--- src/rtl/deal_controller_if.sv ---
`default_nettype none
// ============================================================================
// deal_controller_if : card-request, RNG handshake and card-output bundle
// Revision: 1.0
// ============================================================================
interface deal_controller_if #(
    parameter int VAL_W = 6
);
    logic             new_round;
    logic             p_req;
    logic             d_req;
    logic             rng_req;
    logic             rng_valid;
    logic [VAL_W-1:0] rng_value;
    logic             p_ack;
    logic             d_ack;
    logic             card_valid;
    logic             card_owner;
    logic [VAL_W-1:0] card_idx;
    logic [3:0]       card_rank;
    logic [1:0]       card_suit;
    logic [VAL_W-1:0] cards_left;
    logic             deck_empty;
    logic             busy;

    modport slave (
        input  new_round, p_req, d_req, rng_valid, rng_value,
        output rng_req, p_ack, d_ack, card_valid, card_owner, card_idx,
               card_rank, card_suit, cards_left, deck_empty, busy
    );

    modport master (
        output new_round, p_req, d_req, rng_valid, rng_value,
        input  rng_req, p_ack, d_ack, card_valid, card_owner, card_idx,
               card_rank, card_suit, cards_left, deck_empty, busy
    );
endinterface
`default_nettype wire

--- src/rtl/deal_controller.sv ---
`default_nettype none
// ============================================================================
// deal_controller : arbitrates player/dealer card requests, draws from the RNG
//                   and deals each card at most once per round.
// Revision: 1.0
// ============================================================================
module deal_controller #(
    parameter int DECK_SIZE = 52,
    parameter int VAL_W     = 6
) (
    input  wire logic          CLOCK_50,
    input  wire logic          resetn,
    deal_controller_if.slave   bus
);
    localparam logic [VAL_W-1:0] DECK_CNT = VAL_W'(DECK_SIZE);
    localparam logic [VAL_W-1:0] LAST_IDX = VAL_W'(DECK_SIZE - 1);
    localparam logic [VAL_W-1:0] SUIT_LEN = VAL_W'(13);

    typedef enum logic [2:0] {
        IDLE      = 3'd0,
        FETCH     = 3'd1,
        PROBE     = 3'd2,
        DELIVER   = 3'd3,
        EMPTY_ACK = 3'd4
    } state_t;

    state_t                 state;
    state_t                 next_state;
    logic [DECK_SIZE-1:0]   bitmap;
    logic [VAL_W-1:0]       cards_left;
    logic [VAL_W-1:0]       idx;
    logic                   owner;
    logic                   rr_last;
    logic                   rng_req;
    logic [VAL_W-1:0]       held_idx;
    logic [3:0]             held_rank;
    logic [1:0]             held_suit;
    logic                   held_owner;

    logic                   any_req;
    logic                   grant_dealer;
    logic                   deliver;
    logic                   empty_ack;
    logic [3:0]             idx_rank;
    logic [1:0]             idx_suit;
    logic [VAL_W-1:0]       folded_value;

    assign any_req      = bus.p_req | bus.d_req;
    // On a tie the requester that was not served last wins.
    assign grant_dealer = bus.d_req & (~bus.p_req | ~rr_last);
    assign idx_rank     = 4'(idx % SUIT_LEN) + 4'd1;
    assign idx_suit     = 2'(idx / SUIT_LEN);
    assign folded_value = (bus.rng_value >= DECK_CNT) ? (bus.rng_value - DECK_CNT)
                                                      : bus.rng_value;

    always_ff @(posedge CLOCK_50 or negedge resetn) begin
        if (!resetn) begin
            state <= IDLE;
        end else begin
            state <= next_state;
        end
    end

    always_comb begin
        next_state = state;
        unique case (state)
            IDLE: begin
                if (!bus.new_round && any_req) begin
                    next_state = (cards_left == '0) ? EMPTY_ACK : FETCH;
                end
            end
            FETCH: begin
                if (bus.new_round) begin
                    next_state = IDLE;
                end else if (rng_req && bus.rng_valid) begin
                    next_state = PROBE;
                end
            end
            PROBE: begin
                if (bus.new_round) begin
                    next_state = IDLE;
                end else if (!bitmap[idx]) begin
                    next_state = DELIVER;
                end
            end
            DELIVER:   next_state = IDLE;
            EMPTY_ACK: next_state = IDLE;
            default:   next_state = IDLE;
        endcase
    end

    always_comb begin
        deliver   = 1'b0;
        empty_ack = 1'b0;
        if (state == DELIVER) begin
            deliver = ~bus.new_round;
        end
        if (state == EMPTY_ACK) begin
            empty_ack = 1'b1;
        end
    end

    always_ff @(posedge CLOCK_50 or negedge resetn) begin
        if (!resetn) begin
            bitmap     <= '0;
            cards_left <= DECK_CNT;
            idx        <= '0;
            owner      <= 1'b0;
            rr_last    <= 1'b1;
            rng_req    <= 1'b0;
            held_idx   <= '0;
            held_rank  <= '0;
            held_suit  <= '0;
            held_owner <= 1'b0;
        end else begin
            rng_req <= (next_state == FETCH);
            unique case (state)
                IDLE: begin
                    if (!bus.new_round && any_req) begin
                        owner   <= grant_dealer;
                        rr_last <= grant_dealer;
                    end
                end
                FETCH: begin
                    if (rng_req && bus.rng_valid) begin
                        idx <= folded_value;
                    end
                end
                PROBE: begin
                    if (bitmap[idx]) begin
                        idx <= (idx == LAST_IDX) ? '0 : idx + VAL_W'(1);
                    end
                end
                DELIVER: begin
                    if (!bus.new_round) begin
                        bitmap[idx] <= 1'b1;
                        cards_left  <= cards_left - VAL_W'(1);
                        held_idx    <= idx;
                        held_rank   <= idx_rank;
                        held_suit   <= idx_suit;
                        held_owner  <= owner;
                    end
                end
                default: ;
            endcase
            // A reshuffle overrides whatever the current state did to the deck.
            if (bus.new_round) begin
                bitmap     <= '0;
                cards_left <= DECK_CNT;
            end
        end
    end

    assign bus.rng_req    = rng_req;
    assign bus.card_valid = deliver;
    assign bus.p_ack      = (deliver | empty_ack) & ~owner;
    assign bus.d_ack      = (deliver | empty_ack) & owner;
    assign bus.card_idx   = deliver ? idx      : held_idx;
    assign bus.card_rank  = deliver ? idx_rank : held_rank;
    assign bus.card_suit  = deliver ? idx_suit : held_suit;
    assign bus.card_owner = deliver ? owner    : held_owner;
    assign bus.cards_left = cards_left;
    assign bus.deck_empty = (cards_left == '0);
    assign bus.busy       = (state != IDLE);
endmodule
`default_nettype wire

--- src/flat_wrapper.sv ---
// flat-port wrapper written by rule: the top's interface ports become plain ports
module deal_controller_flat 
#(
    parameter int DECK_SIZE = 52,
    parameter int VAL_W     = 6
)
  (CLOCK_50, resetn, bus_new_round, bus_p_req, bus_d_req, bus_rng_valid, bus_rng_value, bus_rng_req, bus_p_ack, bus_d_ack, bus_card_valid, bus_card_owner, bus_card_idx, bus_card_rank, bus_card_suit, bus_cards_left, bus_deck_empty, bus_busy);
  deal_controller_if #(.VAL_W(VAL_W)) bus_i ();
  input  wire logic CLOCK_50;
  input  wire logic resetn;
  input wire logic [$bits(bus_i.new_round)-1:0] bus_new_round;
  input wire logic [$bits(bus_i.p_req)-1:0] bus_p_req;
  input wire logic [$bits(bus_i.d_req)-1:0] bus_d_req;
  input wire logic [$bits(bus_i.rng_valid)-1:0] bus_rng_valid;
  input wire logic [$bits(bus_i.rng_value)-1:0] bus_rng_value;
  output wire logic [$bits(bus_i.rng_req)-1:0] bus_rng_req;
  output wire logic [$bits(bus_i.p_ack)-1:0] bus_p_ack;
  output wire logic [$bits(bus_i.d_ack)-1:0] bus_d_ack;
  output wire logic [$bits(bus_i.card_valid)-1:0] bus_card_valid;
  output wire logic [$bits(bus_i.card_owner)-1:0] bus_card_owner;
  output wire logic [$bits(bus_i.card_idx)-1:0] bus_card_idx;
  output wire logic [$bits(bus_i.card_rank)-1:0] bus_card_rank;
  output wire logic [$bits(bus_i.card_suit)-1:0] bus_card_suit;
  output wire logic [$bits(bus_i.cards_left)-1:0] bus_cards_left;
  output wire logic [$bits(bus_i.deck_empty)-1:0] bus_deck_empty;
  output wire logic [$bits(bus_i.busy)-1:0] bus_busy;
  assign bus_i.new_round = bus_new_round;
  assign bus_i.p_req = bus_p_req;
  assign bus_i.d_req = bus_d_req;
  assign bus_i.rng_valid = bus_rng_valid;
  assign bus_i.rng_value = bus_rng_value;
  assign bus_rng_req = bus_i.rng_req;
  assign bus_p_ack = bus_i.p_ack;
  assign bus_d_ack = bus_i.d_ack;
  assign bus_card_valid = bus_i.card_valid;
  assign bus_card_owner = bus_i.card_owner;
  assign bus_card_idx = bus_i.card_idx;
  assign bus_card_rank = bus_i.card_rank;
  assign bus_card_suit = bus_i.card_suit;
  assign bus_cards_left = bus_i.cards_left;
  assign bus_deck_empty = bus_i.deck_empty;
  assign bus_busy = bus_i.busy;
  deal_controller #(.DECK_SIZE(DECK_SIZE), .VAL_W(VAL_W)) u_core (.CLOCK_50(CLOCK_50), .resetn(resetn), .bus(bus_i));
endmodule
--- config.mk ---
export PLATFORM = ihp-sg13g2
export DESIGN_NAME = deal_controller_flat
export DESIGN_NICKNAME = d
export VERILOG_FILES = /design/src/rtl/deal_controller_if.sv /design/src/rtl/deal_controller.sv /design/src/flat_wrapper.sv
export SDC_FILE = /design/constraint.sdc
export NUM_CORES = 1
export LEC_CHECK = 0
export BUFFER_PORTS_ARGS = -buffer_cell sg13g2_buf_2
export CAP_MARGIN = 20
export CELL_PAD_IN_SITES_DETAIL_PLACEMENT = 0
export CELL_PAD_IN_SITES_GLOBAL_PLACEMENT = 1
export CORE_AREA = 25 25 156 159
export DETAILED_ROUTE_END_ITERATION = 16
export DIE_AREA = 0 0 181 184
export GPL_TIMING_DRIVEN = 1
export MAX_ROUTING_LAYER = Metal4
export PLACE_DENSITY_LB_ADDON = 0.1
export SLEW_MARGIN = 25
export SYNTH_ARGS = -nofsm -noshare
export SYNTH_HDL_FRONTEND = slang
export SYNTH_SLANG_ARGS = --single-unit
--- constraint.sdc ---
create_clock -name CLOCK_50 -period 1.8 [get_ports CLOCK_50]
set_input_delay 0.27 -clock CLOCK_50 [delete_from_list [all_inputs] [get_ports CLOCK_50]]
set_output_delay 0.27 -clock CLOCK_50 [all_outputs]
set_load 0.01 [all_outputs]
## Word level (Yosys, flattened, before mapping)

Index checks and enable logic that the tools add are counted.
Widths: inputs -> output; s select.

| cells by class | value |
|---|---|
| $lt $le $gt $ge | 3 |
| mux-type cells | 26 |
| div/mod/pow operators | 2 |
| reductions and logical operators | 12 |
| bitwise operators | 11 |
| $add $sub $neg | 4 |
| eq/ne operators | 8 |

Operators by type and width:

| kind | number |
|---|---|
| $mux 52 | 2 |
| $or 52x52->52 | 1 |
| $mux 6 | 7 |
| $mux 3 | 6 |
| $pmux 6 s2 | 1 |
| $pmux 3 s3 | 1 |
| $lt 6x7->1 const B | 1 |
| $add 6x1->6 const B | 1 |
| $bmux 1 s6 | 1 |
| $demux 1 s6 | 1 |
| $div 6x4->6 const B | 1 |
| $eq 3x1->1 const B | 2 |
| $eq 3x2->1 const B | 2 |
| $eq 6x6->1 const B | 1 |
| $ge 6x1->1 const B | 1 |
| $ge 6x6->1 const B | 1 |
| $logic_not 6->1 | 1 |
| $mod 6x4->6 const B | 1 |
| $sub 6x1->6 const B | 1 |
| $sub 6x6->6 const B | 1 |
| $mux 1 | 5 |
| $add 4x1->4 const B | 1 |
| $mux 4 | 1 |
| $ne 2x1->1 const B | 2 |
| other kinds (12) | 23 |

| storage, ports and cells | value |
|---|---|
| flip-flop bits (word level) | 83 |

## Depth between registers and ports, before layout

Gate-level depths: netlist of run 1.

| logic depth | value |
|---|---|
| depth in word-level cells | 7 |
| gate-level depth with buffers | 10 |
| mapped depth without buffers | 7 |

## Least setup slack after synthesis of run 1

OpenSTA, ideal clock, no wires.

| path | value |
|---|---|
| kind | register -> output |
| from | register u_core.idx[0] |
| to | output port bus_card_rank[1] |
| cell stages (with the launch flop) | 11 |
| path slack | 0.340 ns |
| arrival time | 1.190 ns |
| data required time | 1.530 ns |
| path buffers | 3 |
| path through | dfrbpq_1 buf_16 buf_4 buf_2 a21o_1 a22oi_1 o21ai_1 o21ai_1 nand2_1 xnor2_1 a21oi_1 |

| between the ends | value |
|---|---|
| word-level cells in the longest chain between the ends | 3 |

Ends and longest elaborated chain:

| what | line | text |
|---|---|---|
| start, declared | deal_controller.sv:31 | `logic [VAL_W-1:0] idx;` |
| start signal, assigned | deal_controller.sv:126 | `idx <= folded_value;` |
| start signal, assigned | deal_controller.sv:131 | `idx <= (idx == LAST_IDX) ? '0 : idx + VAL_W'(1);` |
| $mod 6x4->6 | deal_controller.sv:51 | `assign idx_rank = 4'(idx % SUIT_LEN) + 4'd1;` |
| $add 4x1->4 | deal_controller.sv:51 |  |
| $mux 4 | deal_controller.sv:159 | `assign bus.card_rank = deliver ? idx_rank : held_rank;` |
| end, declared | flat_wrapper.sv:22 | `output wire logic [$bits(bus_i.card_rank)-1:0] bus_card_rank;` |

Every way passes these cells.

## Final worst setup path of run 1

| path | value |
|---|---|
| from | register u_core.idx[0] |
| to | register u_core.idx[2] |

| between the ends | value |
|---|---|
| word-level cells in the longest chain between the ends | 4 |
| elaborated cells between the ends (all ways) | 9 |
| classes of those cells | add/sub: 1; eq/ne: 2; mux: 5; reduce/logical: 1 |

Ends and longest elaborated chain:

| what | line | text |
|---|---|---|
| $bmux 1 s6, or another cell as far along | deal_controller.sv:130 | `if (bitmap[idx]) begin` |
| $mux 1 (not written as such) or $mux 6 (tied branches) | deal_controller.sv:130, deal_controller.sv:131 |  |
| $ne 2x1->1 (no line) or $mux 6 (tied branches) | - |  |
| $reduce_and 3->1 (no line) or $pmux 6 s2 (tied branches) | - |  |

Several ways; a longest one is shown, not always the timed one. The select of a mux whose other input is x is not followed.
A chain may end at the register's enable or synchronous reset.

==> run_results.csv, run 1 <==
group,metric,value,unit
run_status,status,"finished, violations left",
run_status,violations,"fanout limit",
timing,slew_viol_final,0,
setup_path,worstSetupPathType,"flop to flop",
placement,io_buffers,36,
power_and_ir_drop,power.internal,4.35,mW
logic_synthesis,yosysSeqAreaShare,50.7,%
logic_synthesis,yosysWarnings,1,
timing,skew,0.00311,ns
placement,gp_congestion,0.598,
setup_path,cp_num_buf_inv,2,
cells_and_area,antenna_cells,0,
flow_run,max_cap_viol_count,0,
global_route,grt_pass1_wl,26.5,mm
power_and_ir_drop,power_leakage,544,nW
timing,worst_slack,0.0904,ns
floorplan,n_tap_cell,0,
floorplan,io_pins,37,
placement,dp_hpwl,12.8,mm
logic_synthesis,synth_cells,484,
detailed_routing,vias,3910,
logic_synthesis,synth_fp_nets,496,
cells_and_area,layout-drive-gt1-share,17.7,%
setup_path,path_max_fanout,8,
power_and_ir_drop,p_per_area,651,nW/µm²
floorplan,die_x,181,µm
logic_synthesis,synth_top_area_cell,"dfrbpq_1",
global_route,antenna_found_initial,0,
setup_path,cp.required,2.02,ns
global_route,grt-ovfl-total,0,
timing,rsz0062_at_grt,"yes",
setup_path,cp_cell_sequence,"buf_1 > buf_8 > mux2_1 > mux4_1 > a221oi_1 > nand2_2 > nor3_2 > or3_1 > a21o_1",
power_and_ir_drop,clock_power_share,20.0,%
logic_synthesis,yosysTopAreaCellShare,50.7,%
setup_path,crit_arrival,1.93,ns
timing,relSlewSlack,84.7,%
setup_path,slowest_stage,"nor3_2",
cells_and_area,nets,600,
clocking,htreeDepth,4,
detailed_routing,ant_nets,0,
global_route,track_usage,9.74,%
clocking,cts_inserted_buffers,17,
timing,drv_fanout,1,
clocking,holdBufCountCts,0,
timing,hold_viol,0,
clocking,clkLatencyLatePin,0.33,ns
setup_path,crit_path_max_incr_delay,0.27,ns
clocking,cts_tree,"built",
clocking,cts_buffer_depth,2,
floorplan,initial_core_util,46.4,%
floorplan,dieHeight,184,µm
logic_synthesis,ys_seq_elements,83,
cells_and_area,layout_commonest_cell,"o21ai_1",
timing,max_freq,0.585,GHz
power_and_ir_drop,p_sw,1.68,mW
setup_path,crit_path_start_kind,"flop",
clocking,cts.reportedPaths.clkPinSlew,0.04,ns
power_and_ir_drop,swShare,27.8,%
placement,dp_worst_setup_slack,0.129,ns
timing,setup_violations,0,
logic_synthesis,synth.distinct_cells,35,
detailed_routing,routed_via_density,6.53,
clocking,cts_root_buf,"buf_4",
logic_synthesis,netlist_area,8020,µm²
detailed_routing,first_pass_iters,4,
global_route,grt_max_degree,17,
power_and_ir_drop,vdd_ir_drop_max,8.08,mV
detailed_routing,first_iter_violations,212,
detailed_routing,drc_errors,0,
power_and_ir_drop,pwr-share-seq,48.1,%
power_and_ir_drop,power.total,6.03,mW
logic_synthesis,synth.avg_cell_area,16.6,µm²
global_route,grt_pass1_vias,3966,
cells_and_area,most-common-layout-cells,"83 x o21ai_1, 77 x nand2_1, 76 x dfrbpq_1",
cells_and_area,fillCellCount,999,
min_path,min_path_type,"input pin to flop",
cells_and_area,syn_to_final_growth,15.4,%
timing,fin_crit,1.71,ns
timing,worstMarginPinSlew,0.384,ns
detailed_routing,finalWirelength,17.3,mm
setup_path,critPathCaptureType,"flop",
power_and_ir_drop,combPwrFrac,31.9,%
setup_path,critical_path.top_delay_family,"simple AND/OR/NAND/NOR gates",
detailed_routing,wl_per_cell,28.8,µm
floorplan,dieArea,33300,µm²
floorplan,core,17300,µm²
timing,finalCritPeriodShare,95.0,%
logic_synthesis,synth.area.top_cells,"dfrbpq_1 51%, o21ai_1 9.4%, nand2_1 7.2%, mux2_1 5.4%, nor2_1 2.5%",
floorplan,rows,35,
clocking,cts.sinks,83,
## final cells by class
cell class | instances | area [µm²] | share of cell area [%]
Sequential cell | 83 | 4080 | 44.0
Multi-Input combinational cell | 346 | 3510 | 37.9
Timing Repair Buffer | 122 | 1110 | 11.9
Clock buffer | 17 | 392 | 4.23
Inverter | 18 | 102 | 1.10
Clock inverter | 13 | 70.8 | 0.764
## power groups by stage
| stage | clock [mW] | combinational, mW | sequential (mW) |
|---|---|---|---|
| after floorplan | 0 | 1.22 | 2.86 |
| after global placement | 0 | 1.65 | 2.92 |
| after detailed placement | 0 | 1.65 | 2.92 |
| after CTS | 1.23 | 1.71 | 2.91 |
| after global routing | 1.30 | 2.09 | 2.92 |
| final | 1.20 | 1.92 | 2.90 |
## worst paths after layout
kind,startpoint,end,slack [ns],cells after the start
min in group asynchronous,resetn,u_core.bus.cards_left[5]$_DFFE_PN1P_,0.15,1
worst max-delay path,u_core.idx[0]$_DFFE_PN0P_,u_core.idx[2]$_DFFE_PN0P_,0.09,9
worst max register to register,u_core.idx[0]$_DFFE_PN0P_,u_core.idx[2]$_DFFE_PN0P_,0.09,9
worst min register to register,u_core.bitmap[23]$_DFFE_PN0P_,u_core.bitmap[23]$_DFFE_PN0P_,0.29,2
max in group asynchronous,resetn,u_core.bitmap[6]$_DFFE_PN0P_,1.11,3
worst min-delay path,bus_new_round,u_core.bitmap[26]$_DFFE_PN0P_,0.11,2
## layer usage
layer	wire length [µm]	vias to the layer above	GRT usage (%)	part of all wire, %
Metal4	583	0	0.216	3.4
Metal5	0	-	-	0
Metal3	7570	109	10.7	44
Metal1	-	1954	-	-
Metal2	9090	1847	18.0	53
## cells by family after synthesis
kind of cell    synth area share (%)
compound gates                  16.1
xor+xnor                        1.27
buf+inv                         5.95
flops                           50.7
mux                             7.33
simple gates                    18.6
## state kept, by name, summed over array words and instances, names as in the netlist
signal and count:
u_core.owner 1, u_core.bus.cards_left 6, u_core.rr_last 1, u_core.held_owner 1, u_core.held_idx 6, u_core.bitmap 52
u_core.held_suit 2, u_core.bus.rng_req 1, u_core.idx 6, u_core.held_rank 4, u_core.state 3
## per-stage QoR
step | area [µm²] | TNS (ns) | utilization [%] | cells | hold slack (ns)
floorplan | 8020 | 0 | - | 484 | 0.262
global placement | 8460 | 0 | 49.0 | 545 | 0.279
detailed placement | 8460 | 0 | 49.0 | 545 | 0.283
global route | 9260 | -0.0282 | 53.6 | 599 | 0.0929
finish | 9260 | 0 | 53.6 | 599 | 0.114
CTS | 8990 | 0 | 52.0 | 577 | 0.102
## repair_timing
item | CTS | global route
setup endpoints to repair | 10 | 12
pin swaps | 1 | 11
gates resized for setup | 17 | 27
setup buffers | 2 | 22
## Yosys cell counts, drive strengths merged
cell type and count:
nand3 13, nor4 4, nor3 12, a21oi 20
a22oi 8, a221oi 11, a21o 9, dfrbpq 83
or4 1, nand2b 13, nand3b 1, and2 4
nor2b 7, or2 5, nor2 30, xnor2 6
o21ai 83, nand4 1, mux2 24, mux4 4
and3 1, or3 2, inv 18, xor2 1
buf 37, nand2 86
(Power assumes the default switching activity.)
==> inputs of run 2 (changes only) <==
--- a/config.mk
+++ b/config.mk
@@ -5,6 +5,7 @@
 export SDC_FILE = /design/constraint.sdc
 export NUM_CORES = 1
 export LEC_CHECK = 0
+export ABC_AREA = 1
 export BUFFER_PORTS_ARGS = -buffer_cell sg13g2_buf_2
 export CAP_MARGIN = 20
 export CELL_PAD_IN_SITES_DETAIL_PLACEMENT = 0
==> run 2 against run 1 <==
Net effect: the run ends with fanout limit, setup timing unresolved; cell count is 16% higher; wire length is 0.92% higher; power is 0.41% lower; hold slack better by 0.0041 ns; clock-buffer cell count stayed put; utilization is 1.1 points higher; synthesized area is 2.3% lower; critical path depth is 4 higher; worst setup slack worse by 0.26 ns; first-iteration DRC count is 5.2% higher.
==> run_results.csv, run 2 <==
group,metric,value,unit
logic_synthesis,yosysTopAreaCellShare,51.9,%
placement,gp_congestion,0.584,
setup_path,critPathCaptureType,"output port",
setup_path,timing.rr.end,"u_core.idx[1]$_DFFE_PN0P_",
detailed_routing,first_iter_violations,223,
setup_path,slowest_stage,"dfrbpq_2",
detailed_routing,ant_nets,0,
logic_synthesis,yosysWarnings,1,
timing,setup_violations,5,
clocking,cts_tree,"built",
timing,finalCritPeriodShare,110,%
floorplan,dieArea,33300,µm²
logic_synthesis,yosysMostFrequentCell,"inv_1",
timing,slew_viol_final,0,
setup_path,crit_path_start_kind,"flop",
global_route,grt_max_degree,17,
cells_and_area,layout_commonest_cell,"buf_1",
power_and_ir_drop,clock_power_share,20.1,%
timing,worst_slack,-0.174,ns
setup_path,crit_arrival,1.70,ns
setup_path,crit-reg2reg-launch,"u_core.idx[2]$_DFFE_PN0P_",
power_and_ir_drop,pwr-share-seq,48.6,%
logic_synthesis,synth_cells,530,
setup_path,reg2regPathDepth,11,
clocking,cts_inserted_buffers,17,
global_route,grt_pass1_wl,28.0,mm
timing,hold_viol,0,
clocking,holdBufCountCts,0,
logic_synthesis,netlist_area,7840,µm²
global_route,track_usage,10.2,%
timing,drv_fanout,1,
clocking,htreeDepth,4,
logic_synthesis,synth.area.top_cells,"dfrbpq_1 52%, o21ai_1 8.1%, nand3_1 6.8%, nand2_1 6.1%, inv_1 5.8%",
setup_path,cp.required,1.53,ns
floorplan,die_x,181,µm
min_path,whs_path_depth,2,
logic_synthesis,ys_seq_elements,83,
floorplan,dieHeight,184,µm
placement,io_buffers,36,
floorplan,io_pins,37,
logic_synthesis,synth_fp_nets,542,
clocking,cts.reportedPaths.clkPinSlew,0.04,ns
power_and_ir_drop,p_per_area,635,nW/µm²
timing,rsz0062_at_grt,"yes",
timing,skew,0.00871,ns
setup_path,crit_path_max_incr_delay,0.22,ns
power_and_ir_drop,vdd_ir_drop_max,29.8,mV
setup_path,worstSetupPathType,"flop to output port",
setup_path,timing.critical_path.mode_cell,"nand2_2",
cells_and_area,largest_register_ffs,52,
logic_synthesis,synth.distinct_cells,31,
power_and_ir_drop,power.internal,4.25,mW
setup_path,r2r_slack,0.04,ns
flow_run,max_cap_viol_count,0,
run_status,violations,"fanout limit, setup timing",
setup_path,cp_cell_sequence,"nand4_1 > nand3_1 > nand2_2 > nand2_2 > nand2_2 > nand2_2 > nand2_2 > nand3_1 > nand3_1 > nor2_1 > nand2b_1 > a21oi_2 > buf_2",
floorplan,n_tap_cell,0,
clocking,clkLatencyLatePin,0.34,ns
power_and_ir_drop,p_sw,1.75,mW
setup_path,path_max_fanout,5,
cells_and_area,most-common-layout-cells,"107 x buf_1, 95 x inv_1, 79 x dfrbpq_1",
detailed_routing,first_pass_iters,4,
floorplan,rows,35,
cells_and_area,nets,697,
logic_synthesis,synth_top_area_cell,"dfrbpq_1",
timing,relSlewSlack,75.8,%
logic_synthesis,synthTopCellsByCount,"84 x inv_1, 83 x dfrbpq_1, 70 x o21ai_1",
detailed_routing,wl_per_cell,25.0,µm
cells_and_area,layout-drive-gt1-share,15.4,%
timing,whs,0.119,ns
cells_and_area,syn_to_final_growth,20.6,%
cells_and_area,antenna_cells,0,
logic_synthesis,synth_flop_cell,"dfrbpq_1",
detailed_routing,finalWirelength,17.4,mm
detailed_routing,drc_errors,0,
timing,fin_crit,1.97,ns
timing,max_freq,0.507,GHz
min_path,min_path_type,"input pin to flop",
clocking,cts_root_buf,"buf_4",
global_route,antenna_found_initial,0,
clocking,cts.sinks,83,
placement,dp_hpwl,12.7,mm
min_path,hp-start,"bus_new_round",
cells_and_area,top_register,"u_core.bitmap",
cells_and_area,finish.utilization,54.7,%
run_status,status,"finished, violations left",
timing,worstMarginPinSlew,0.607,ns
power_and_ir_drop,combPwrFrac,31.3,%
detailed_routing,vias,4137,
global_route,grt_pass1_vias,4271,
floorplan,initial_core_util,45.4,%
power_and_ir_drop,swShare,29.2,%
floorplan,core,17300,µm²
min_path,hold_path_end,"u_core.bus.cards_left[1]$_DFFE_PN0P_",
global_route,grt-ovfl-total,0,
clocking,cts_buffer_depth,2,
power_and_ir_drop,power_leakage,536,nW
logic_synthesis,yosysSeqAreaShare,51.9,%
detailed_routing,routed_via_density,5.94,
logic_synthesis,synth.avg_cell_area,14.8,µm²
==> run 2: cells by family (layout without fill, tap and decap cells) <==
logic type	count (synthesis)	in the layout	share of synthesized area, %
AOI/OAI and AO/OA	122	122	15.0
xor gates and xnor gates	2	2	0.370
buffers and inverters	115	281	10.1
DFF	83	83	51.9
muxes	2	2	0.463
and+or+nand+nor	206	206	22.2
==> run 2: what timing repair did <==
item | 4_1_cts | 5_1_grt
setup buffers | 53 | 10
gates resized for setup | 21 | 13
pin swaps | 15 | 16
setup endpoints to repair | 15 | 33
endpoints found under the hold margin | 0 | 0
==> run 2: power groups by stage <==
stage	sequential (mW)	combinational [mW]	clock, mW
after floorplan	2.90	1.05	0
after global placement	2.93	1.58	0
after detailed placement	2.93	1.57	0
after CTS	2.91	1.82	1.23
after global routing	2.93	2.10	1.30
final	2.92	1.88	1.21
==> run 2: critical path: cells and delay by family, from the launching register on <==
| family | cells | cell delay, ns |
|---|---|---|
| compound gates | 1 | 0.06 |
| flops | 1 | 0.22 |
| buf+inv | 1 | 0.09 |
| simple gates | 11 | 1.00 |
==> run 2: cell type report <==
class | instances | area (µm²)
clock buffer | 17 | 392
clock inverter | 13 | 70.8
fill | 976 | 7820
inverter | 89 | 515
multi-input combinational | 332 | 3040
sequential | 83 | 4070
timing repair buffer | 162 | 1360
==> run 2: worst max path at each step <==
stage               depth (start not counted)                       from                        end  slack (ns)
floorplan                                  12  u_core.idx[4]$_DFFE_PN0P_           bus_card_rank[1]        0.26
global placement                           11  u_core.idx[0]$_DFFE_PN0P_  u_core.idx[0]$_DFFE_PN0P_        0.08
detailed placement                         12  u_core.idx[5]$_DFFE_PN0P_           bus_card_rank[3]        0.07
CTS                                        15  u_core.idx[4]$_DFFE_PN0P_           bus_card_rank[3]       -0.15
global route                               16  u_core.idx[4]$_DFFE_PN0P_           bus_card_rank[3]       -0.34
finish                                     13  u_core.idx[5]$_DFFE_PN0P_           bus_card_rank[2]       -0.17
==> run 2: layer usage <==
metal	share of wire, %	wire, µm	GRT usage, %	vias up
Metal4	5.6	969	0.392	0
Metal5	0	0	-	-
Metal3	44	7620	11.4	105
Metal2	51	8820	18.3	1899
Metal1	-	-	-	2133
==> run 2: stage by stage <==
| stage | instance area, µm² | TNS [ns] | power, mW | setup slack, ns | std cells |
|---|---|---|---|---|---|
| after CTS | 9430 | -0.607 | 5.96 | -0.153 | 700 |
| after global routing | 9460 | -2.14 | 6.34 | -0.341 | 696 |
| after global placement | 8490 | 0 | 4.51 | 0.0765 | 617 |
| after floorplan | 7840 | 0 | 3.95 | 0.258 | 530 |
| final | 9460 | -0.735 | 6.00 | -0.174 | 696 |
| after detailed placement | 8490 | 0 | 4.51 | 0.0732 | 617 |
==> inputs of run 3 (changes only) <==
--- a/config.mk
+++ b/config.mk
@@ -6,16 +6,17 @@
 export NUM_CORES = 1
 export LEC_CHECK = 0
 export ABC_AREA = 1
-export BUFFER_PORTS_ARGS = -buffer_cell sg13g2_buf_2
 export CAP_MARGIN = 20
 export CELL_PAD_IN_SITES_DETAIL_PLACEMENT = 0
 export CELL_PAD_IN_SITES_GLOBAL_PLACEMENT = 1
-export CORE_AREA = 25 25 156 159
+export CORE_AREA = 25 25 153 156
 export DETAILED_ROUTE_END_ITERATION = 16
-export DIE_AREA = 0 0 181 184
+export DIE_AREA = 0 0 178 181
+export DONT_BUFFER_PORTS = 1
 export GPL_TIMING_DRIVEN = 1
 export MAX_ROUTING_LAYER = Metal4
 export PLACE_DENSITY_LB_ADDON = 0.1
+export SKIP_CTS_REPAIR_TIMING = 1
 export SLEW_MARGIN = 25
 export SYNTH_ARGS = -nofsm -noshare
 export SYNTH_HDL_FRONTEND = slang
==> run 3 against run 2 <==
Net effect: register-to-register slack better by 0.17 ns; critical endpoint unchanged; largest power group unchanged; critical path type unchanged; the flow finishes with violations (hold timing, fanout limit, setup timing); die area fell by 3.3%; non-clock buffer count shrank 90; critical path depth fell by 3; design area fell by 7.8%; clock skew grew 0.0014 ns; cell count down 13%; worst setup slack worse by 0.010 ns; highest routed layer unchanged.
==> run_results.csv, run 3 (synthesis gave the netlist of run 2 again) <==
group,metric,value,unit
run_status,status,"finished, violations left",
run_status,violations,"hold timing, fanout limit, setup timing",
clocking,htreeDepth,4,
timing,relSlewSlack,88.4,%
power_and_ir_drop,vdd_ir_drop_max,7.31,mV
cells_and_area,finalInstanceArea,8720,µm²
timing,worstMarginPinSlew,0.290,ns
detailed_routing,routed_via_density,6.37,
detailed_routing,ant_nets,0,
setup_path,critPathCaptureType,"output port",
timing,finalCritPeriodShare,110,%
clocking,cts.sinks,83,
global_route,grt_pass1_vias,3919,
floorplan,core,16300,µm²
clocking,cts.reportedPaths.clkPinSlew,0.04,ns
placement,gp_congestion,0.629,
detailed_routing,wl_per_cell,26.6,µm
power_and_ir_drop,power.internal,4.03,mW
power_and_ir_drop,power.total,5.67,mW
cells_and_area,largest_register_ffs,52,
clocking,cts_buffer_depth,2,
floorplan,dieArea,32200,µm²
floorplan,die_x,178,µm
power_and_ir_drop,p_per_area,650,nW/µm²
timing,slew_viol_final,0,
timing,fin_crit,1.98,ns
power_and_ir_drop,clock_power_share,21.2,%
power_and_ir_drop,combPwrFrac,27.0,%
timing,rsz0062_at_grt,"yes",
setup_path,cp_num_cells,10,
setup_path,crit_path_start_kind,"flop",
floorplan,n_tap_cell,0,
detailed_routing,finalWirelength,16.1,mm
detailed_routing,drc_errors,0,
timing,drv_fanout,1,
clocking,clkLatencyLatePin,0.34,ns
setup_path,cp_cell_sequence,"nand2_2 > a21oi_2 > nor2_2 > o21ai_1 > xnor2_1 > nand3_1 > nand3_1 > nor2_1 > nand2b_1 > a21oi_2",
placement,place_area,8050,µm²
global_route,antenna_found_initial,0,
timing,tns,-0.792,ns
power_and_ir_drop,swShare,28.9,%
setup_path,reg2regPathDepth,12,
placement,io_buffers,0,
global_route,grt_max_degree,84,
setup_path,path_max_fanout,5,
setup_path,critical_path.top_delay_family,"simple AND/OR/NAND/NOR gates",
cells_and_area,top_register,"u_core.bitmap",
floorplan,initial_core_util,48.0,%
placement,dp_hpwl,11.5,mm
floorplan,rows,34,
setup_path,worstSetupPathType,"flop to output port",
timing,max_freq,0.504,GHz
clocking,cts_tree,"built",
timing,skew,0.0101,ns
setup_path,crit_arrival,1.71,ns
timing,setup_violations,5,
power_and_ir_drop,pwr-share-seq,51.8,%
cells_and_area,fillCellCount,969,
global_route,grt-ovfl-total,0,
floorplan,io_pins,37,
cells_and_area,nets,607,
cells_and_area,antenna_cells,0,
detailed_routing,first_pass_iters,4,
detailed_routing,first_iter_violations,257,
timing,hold_viol,1,
cells_and_area,most-common-layout-cells,"97 x inv_1, 80 x dfrbpq_1, 70 x o21ai_1",
timing,worst_slack,-0.184,ns
cells_and_area,layout_commonest_cell,"inv_1",
cells_and_area,layout-drive-gt1-share,10.9,%
power_and_ir_drop,power_leakage,509,nW
floorplan,dieHeight,181,µm
setup_path,cp.required,1.53,ns
min_path,min_path_type,"input pin to flop",
clocking,cts_root_buf,"buf_4",
flow_run,max_cap_viol_count,0,
setup_path,slowest_stage,"dfrbpq_2",
cells_and_area,finish.utilization,53.3,%
timing,whs,-0.000657,ns
detailed_routing,vias,3861,
clocking,cts_inserted_buffers,17,
power_and_ir_drop,p_sw,1.64,mW
setup_path,cp_num_buf_inv,0,
min_path,whs_path_depth,1,
cells_and_area,syn_to_final_growth,11.2,%
setup_path,crit_path_max_incr_delay,0.24,ns
global_route,track_usage,9.42,%
global_route,grt_pass1_wl,25.3,mm
-- run 3: cell types whose count changed in the layout (fill, tap and decap cells not counted), sizes merged --
cell / before / now
buf: 179 / 89
-- run 3: worst reg2reg max path, stage delays in order (launching register included) --
cell	delay [ns]
dfrbpq_1	0.23
inv_1	0.07
nand2_1	0.12
nor2_1	0.27
buf_1	0.14
a22oi_1	0.06
nand4_1	0.08
nand4_1	0.10
nand3_1	0.07
buf_4	0.11
buf_1	0.08
nand3_1	0.07
nand2_1	0.05
-- run 3: stage by stage --
stage                     setup slack (ns)  instances  hold slack, ns
after floorplan                      0.258        530           0.266
after global placement               0.117        565           0.281
after detailed placement            0.0320        565           0.281
after CTS                           -0.351        595          0.0196
after global routing                -0.358        606         0.00870
final                               -0.184        606       -0.000657
-- run 3: final timing paths --
path	from	end	slack [ns]
worst max-delay path	u_core.idx[4]$_DFFE_PN0P_	bus_card_rank[2]	-0.18
worst min-delay path	bus_new_round	u_core.bus.cards_left[1]$_DFFE_PN0P_	-0.0007
worst max register to register	u_core.idx[0]$_DFFE_PN0P_	u_core.idx[3]$_DFFE_PN0P_	0.21
worst min register to register	u_core.bitmap[42]$_DFFE_PN0P_	u_core.bitmap[42]$_DFFE_PN0P_	0.29
max in group asynchronous	resetn	u_core.idx[3]$_DFFE_PN0P_	1.71
min in group asynchronous	resetn	u_core.bitmap[22]$_DFFE_PN0P_	0.04
-- run 3: area by class of cell --
type	instances	area (µm²)	share of cell area, %
multi-input combinational	332	3050	35.0
timing repair buffer	72	619	7.10
inverter	89	512	5.87
sequential	83	4070	46.7
clock buffer	17	392	4.50
clock inverter	13	70.8	0.812
-- run 3: layer usage --
metal / GRT usage (%) / vias up / routed length (µm)
Metal1: - / 1954 / -
Metal2: 16.6 / 1799 / 8300
Metal3: 11.2 / 108 / 7240
Metal4: 0 / 0 / 572
Metal5: - / - / 0
-- run 3: power by group through the flow --
stage	Clock (mW)	Sequential [mW]	Combinational (mW)
final	1.20	2.94	1.53
after global routing	1.30	2.95	1.71
after CTS	1.23	2.93	1.43
after detailed placement	0	2.95	1.42
after global placement	0	2.95	1.41
after floorplan	0	2.90	1.05
